`src/rtl/cia_pkg.sv`:
```
// Shared types and sizing helpers for the group-serial
// carry-increment adder/subtractor.
package cia_pkg;

    typedef enum logic [1:0] {
        IDLE = 2'd0,
        RUN  = 2'd1,
        DONE = 2'd2
    } cia_state_t;

    // Group counter width; a single-group datapath still needs one bit.
    function automatic int cnt_width(input int n, input int g);
        int groups;
        groups = n / g;
        if (groups <= 1) begin
            return 1;
        end
        return $clog2(groups);
    endfunction

endpackage

```
`src/rtl/cia_group.sv`:
```
// Combinational G-bit carry-increment group: base sum plus its
// incremented copy, selected by the incoming carry.
module cia_group #(
    parameter int G = 8
) (
    input  logic [G-1:0] a_g,
    input  logic [G-1:0] b_g,
    input  logic         c,
    output logic [G-1:0] s,
    output logic         c_out
);

    logic [G:0]   w_base;
    logic [G-1:0] w_inc;
    logic         w_inc_c;

    assign w_base  = {1'b0, a_g} + {1'b0, b_g};
    assign w_inc   = w_base[G-1:0] + G'(1);
    // The increment only carries out when the base sum is all ones.
    assign w_inc_c = w_base[G] | (&w_base[G-1:0]);

    assign s     = c ? w_inc   : w_base[G-1:0];
    assign c_out = c ? w_inc_c : w_base[G];

endmodule

```
`src/rtl/cia_seq_addsub.sv`:
```
// Iterative adder/subtractor: one G-bit carry-increment group per
// clock, valid/ready handshake on both the request and the result.
module cia_seq_addsub
    import cia_pkg::*;
#(
    parameter int N = 64,
    parameter int G = 8
) (
    input  logic         clk,
    input  logic         rst_n,
    input  logic         in_valid,
    output logic         in_ready,
    input  logic [N-1:0] a,
    input  logic [N-1:0] b,
    input  logic         cin,
    input  logic         sub,
    output logic         out_valid,
    input  logic         out_ready,
    output logic [N-1:0] result,
    output logic         cout,
    output logic         ovf
);

    localparam int NG = N / G;
    localparam int KW = cnt_width(N, G);
    localparam logic [KW-1:0] K_LAST = KW'(NG - 1);

    cia_state_t    r_state;
    logic [N-1:0]  r_a;
    logic [N-1:0]  r_b;
    logic          r_c;
    logic [KW-1:0] r_k;
    logic [N-1:0]  r_result;
    logic          r_cout;
    logic          r_ovf;
    logic          r_out_valid;

    logic [G-1:0]  w_a_g;
    logic [G-1:0]  w_b_g;
    logic [G-1:0]  w_s;
    logic          w_c;
    logic          w_last;
    logic          w_ovf;
    int            w_base;

    assign w_base = int'(r_k) * G;
    assign w_a_g  = r_a[w_base +: G];
    assign w_b_g  = r_b[w_base +: G];
    assign w_last = (r_k == K_LAST);

    // r_b already holds B', so both sign bits come straight from the latches.
    assign w_ovf = (r_a[N-1] == r_b[N-1]) & (w_s[G-1] != r_a[N-1]);

    cia_group #(
        .G (G)
    ) u_grp (
        .a_g   (w_a_g),
        .b_g   (w_b_g),
        .c     (r_c),
        .s     (w_s),
        .c_out (w_c)
    );

    always_ff @(posedge clk or negedge rst_n) begin
        if (!rst_n) begin
            r_state     <= IDLE;
            r_a         <= '0;
            r_b         <= '0;
            r_c         <= 1'b0;
            r_k         <= '0;
            r_result    <= '0;
            r_cout      <= 1'b0;
            r_ovf       <= 1'b0;
            r_out_valid <= 1'b0;
        end else begin
            unique case (r_state)
                IDLE: begin
                    if (in_valid) begin
                        r_a     <= a;
                        r_b     <= sub ? ~b : b;
                        r_c     <= sub ^ cin;
                        r_k     <= '0;
                        r_state <= RUN;
                    end
                end
                RUN: begin
                    r_result[w_base +: G] <= w_s;
                    r_c <= w_c;
                    if (w_last) begin
                        r_cout      <= w_c;
                        r_ovf       <= w_ovf;
                        r_out_valid <= 1'b1;
                        r_k         <= '0;
                        r_state     <= DONE;
                    end else begin
                        r_k <= r_k + KW'(1);
                    end
                end
                DONE: begin
                    if (out_ready) begin
                        r_out_valid <= 1'b0;
                        r_state     <= IDLE;
                    end
                end
                default: begin
                    r_state <= IDLE;
                end
            endcase
        end
    end

    // Held low while reset is asserted so nothing is accepted mid-reset.
    assign in_ready  = rst_n & (r_state == IDLE);
    assign out_valid = r_out_valid;
    assign result    = r_result;
    assign cout      = r_cout;
    assign ovf       = r_ovf;

endmodule

```
`config.mk`:
```
export PLATFORM = ihp-sg13g2
export DESIGN_NAME = cia_seq_addsub
export DESIGN_NICKNAME = d
export VERILOG_FILES = /design/src/rtl/cia_pkg.sv /design/src/rtl/cia_group.sv /design/src/rtl/cia_seq_addsub.sv
export SDC_FILE = /design/constraint.sdc
export NUM_CORES = 1
export LEC_CHECK = 0
export BUFFER_PORTS_ARGS = -buffer_cell sg13g2_buf_4
export CORE_AREA = 18 18 193 230
export CTS_BUF_LIST = sg13g2_buf_16
export CTS_CLUSTER_DIAMETER = 150
export DETAILED_ROUTE_END_ITERATION = 10
export DIE_AREA = 0 0 211 248
export GPL_TIMING_DRIVEN = 0
export MAX_ROUTING_LAYER = Metal4
export PLACE_DENSITY = 0.78
export SLEW_MARGIN = 25
export SYNTH_ARGS = -nofsm -noshare
export SYNTH_HDL_FRONTEND = slang
export SYNTH_SLANG_ARGS = --single-unit
```
`constraint.sdc`:
```
create_clock -name clk -period 2.15 [get_ports clk]
set_input_delay 0.1075 -clock clk [delete_from_list [all_inputs] [get_ports clk]]
set_output_delay 0.1075 -clock clk [all_outputs]
set_load 0.1 [all_outputs]
```
==> impl_results.md <==
* Metal4 layer wire length in the routed design at approximately 2.2 mm
* Starting DRT DRC Count at between 400 and 500
* Post-synthesis register bit count at ~200
* Area of the core at between 0.03 and 0.04 mm2
* Metal2 wire length at 22.2 mm
* Slowest stage cell on the critical path: sg13g2_mux4_1
* Clock Sinks at between 200 and 250
* Setup CP Type: flip-flop to flip-flop
* Fin crit share at 1.11
* HPWL after detailed placement at 33.8 mm
* Normalized max-slew margin at 0.808
* Avg Vias per Cell at 6.41
* Max Root-Sink Buffers at 3
* Number of remaining DRC errors at 0
* Overall die area at 0.0523 mm2
* Count of pins over their slew limit at 0
* Mean instance size in the synthesized netlist at approximately 21 um2
* Post-synthesis net count at 1,027
* Cell Rows at 55
* Least-Margin Pin Slew at ~0.48 ns
* Total detailed-routing wirelength at ~44 mm
* Placed Area at about 0.022 mm2
* Diodes inserted at 0
* Number of vias in the routed layout at between 8,000 and 9,000
* Leading cell types by total area after synthesis: sg13g2_dfrbpq_1, sg13g2_mux2_1, sg13g2_xnor2_1, sg13g2_o21ai_1, sg13g2_mux4_1
* Routed wirelength normalized by instance count at roughly 34 um
* Number of placed I/O pins at about 200
* Series of cell instances along the critical path: buf_16, buf_4, mux4_1, a21oi_1, or2_2, a221oi_1, buf_4, buf_1, and3_1, nor4_2, and4_1, xnor2_1, buf_4, mux2_1, a21oi_1
* Area growth from synthesis to final layout at 33.1%
* Worst path buffer plus inverter count at 5
* Quantity of I/O buffers inserted on ports at ~200
* Kind of capture point of the worst setup path: flip-flop
* Final Instance Area at roughly 0.024 mm2
* Hold Fails Final Rpt at 0
* Setup total negative slack at -2.41 ns
* Sequential share of the synthesized area at 0.537
* Final layout net count at 1,412
* Number of distinct standard cells referenced by the synthesized netlist at 41
* Highest routed metal layer: Metal4
* Tap Count at 0
* Cell area after technology mapping at roughly 0.018 mm2
* CTS tree: built
* Most frequent cell on the critical path: sg13g2_buf_4
* Pre-Repair DR Iteration Count at 4
* Global Route Usage Sum at 0.152
* Largest stage delay on the critical path at 0.32 ns
* CTS buffer count at 31
* First-pass GRT wire length at ~65 mm
* Clock root buffer: sg13g2_buf_16
* Setup-failing EPs final at 21
* Fill cell total of the finished layout at 1,567
* Insertion delay of the later-clocked pin in the worst-skew pair at around 0.25 ns
* Number of cells after detailed placement at 1,185
* Min-delay worst type: primary input to flip-flop
* Tmin final at between 2 and 2.5 ns
* Number of levels the H-tree was split into at 2
* Cell count after synthesis at between 800 and 900
* Data required time at the worst endpoint at approximately 2.3 ns
* Data arrival time of the critical path at around 2.5 ns
* Pins over their fanout limit at 0
* Largest net degree at the start of global routing at 9
* Max-cap check violation count at 0
* Largest fanout on the critical path at 8
* Synthesis warning total at 1
* Amount of wire on Metal3 after detailed routing at around 19 mm
* Final setup slack of the worst path at -0.242 ns
* Layout Skew at around 0.0076 ns
* Final cell count without fillers at between 1,000 and 1,500
* Largest area contributor in the synthesized netlist: sg13g2_dfrbpq_1
* Cell types with the highest counts after synthesis: sg13g2_dfrbpq_1, sg13g2_mux2_1, sg13g2_nand2_1, sg13g2_o21ai_1, sg13g2_xnor2_1
* RSZ-0062 raised after global routing: yes
* Run status: finished with violations
* Antenna violation net count after detailed routing at 0
* Type of element launching the critical path: flip-flop
* Clock-pin transition on the worst setup and hold timing paths at approximately 0.030 ns
* Failing checks: negative setup slack
* Maximum clock frequency at about 0.42 GHz
* Initial antenna violation count at 0
* Share of cells above drive strength 1 at 0.252
* Final estimated routing congestion in global placement at around 0.66
* Most instantiated library cell after synthesis: sg13g2_dfrbpq_1
* Via count of the first global-routing pass at between 8,000 and 9,000
* Synth Flop Type: sg13g2_dfrbpq_1
* Area share of the largest cell type after synthesis at 0.537
* Die Height at 248 um
* Placement Setup Slack at -1.21 ns
* Total global routing overflow at 0
* Kind of cell adding the most delay to the critical path: simple AND/OR/NAND/NOR gates
* Initial core utilization at 0.505
* Width of the die at about 210 um
path summary, 6_finish.rpt:
kind | startpoint | cells after the start | end | slack [ns]
max | r_k[1] | 15 | ovf | -0.24
min | a[34] | 2 | r_a[34] | 0.05
max reg2reg | r_k[1] | 15 | ovf | -0.24
min reg2reg | r_b[15] | 2 | r_b[15] | 0.28
max in group asynchronous | rst_n | 6 | r_b[28] | 0.99
min in group asynchronous | rst_n | 2 | r_a[37] | 0.26
state kept, by name, indices dropped and copies added (netlist names):
register   flops
r_a           64
r_state        2
r_c            1
r_b           64
cout           1
result        64
ovf            1
out_valid      1
r_k            3
kinds of logic after synthesis:
kind of cell | synth area share
flip-flops | 0.537
multiplexers | 0.152
AO/OA/AOI/OAI | 0.0795
buffers and inverters | 0.0533
XOR/XNOR | 0.0665
AND/OR/NAND/NOR | 0.111
cell type report:
type	instances	area, um2	share of cell area
plain buffers	59	833	0.0341
inverters	14	81.6	0.00335
multi-input cells	615	7640	0.313
repair buffers	356	4450	0.182
clock buffers	34	1540	0.0632
flip-flops and latches	201	9850	0.404
clock inverters	1	5.44	0.000223
layout by cell type (no fill, tap or decap), types with 4 or more instances in the layout:
master           count
sg13g2_a21o_1        7
sg13g2_a21oi_1      36
sg13g2_a21oi_2      18
sg13g2_a22oi_1       7
sg13g2_and2_1       12
sg13g2_and3_1        4
sg13g2_buf_1       162
sg13g2_buf_16       43
sg13g2_buf_2         7
sg13g2_buf_4       213
sg13g2_buf_8        21
sg13g2_dfrbpq_1    199
sg13g2_inv_1        14
sg13g2_mux2_1      114
sg13g2_mux4_1       18
sg13g2_nand2_1      85
sg13g2_nand2b_1     10
sg13g2_nand3_1      15
sg13g2_nand4_1       5
sg13g2_nor2_1       67
sg13g2_nor2b_1       5
sg13g2_nor3_1       11
sg13g2_nor3_2        4
sg13g2_o21ai_1      84
sg13g2_or2_1         4
sg13g2_xnor2_1      76
sg13g2_xor2_1        8
stage by stage:
stage	utilization	hold slack, ns
3_3_place_gp	0.585	0.255
4_1_cts	0.663	0.0211
6_report	0.672	0.0510
2_1_floorplan	-	0.176
5_1_grt	0.672	0.0157
3_5_place_dp	0.603	0.259
layer usage:
metal   up-vias  GRT usage
Metal3      276      0.169
Metal5        -          -
Metal1     4034          -
Metal4        0    0.00524
Metal2     3892      0.275
timing repair:
item                       in CTS  in global routing
resized for setup              60                 17
setup endpoints to repair      70                 59
hold endpoints to repair        1                  0
cloned                          0                  0
pin swaps                      20                 39
hold buffers                    1                  0
setup buffers                  42                 29
Power is left out: the tool's default activity adds up to more than one toggle a clock period on the data nets, which glitch-free logic cannot reach.
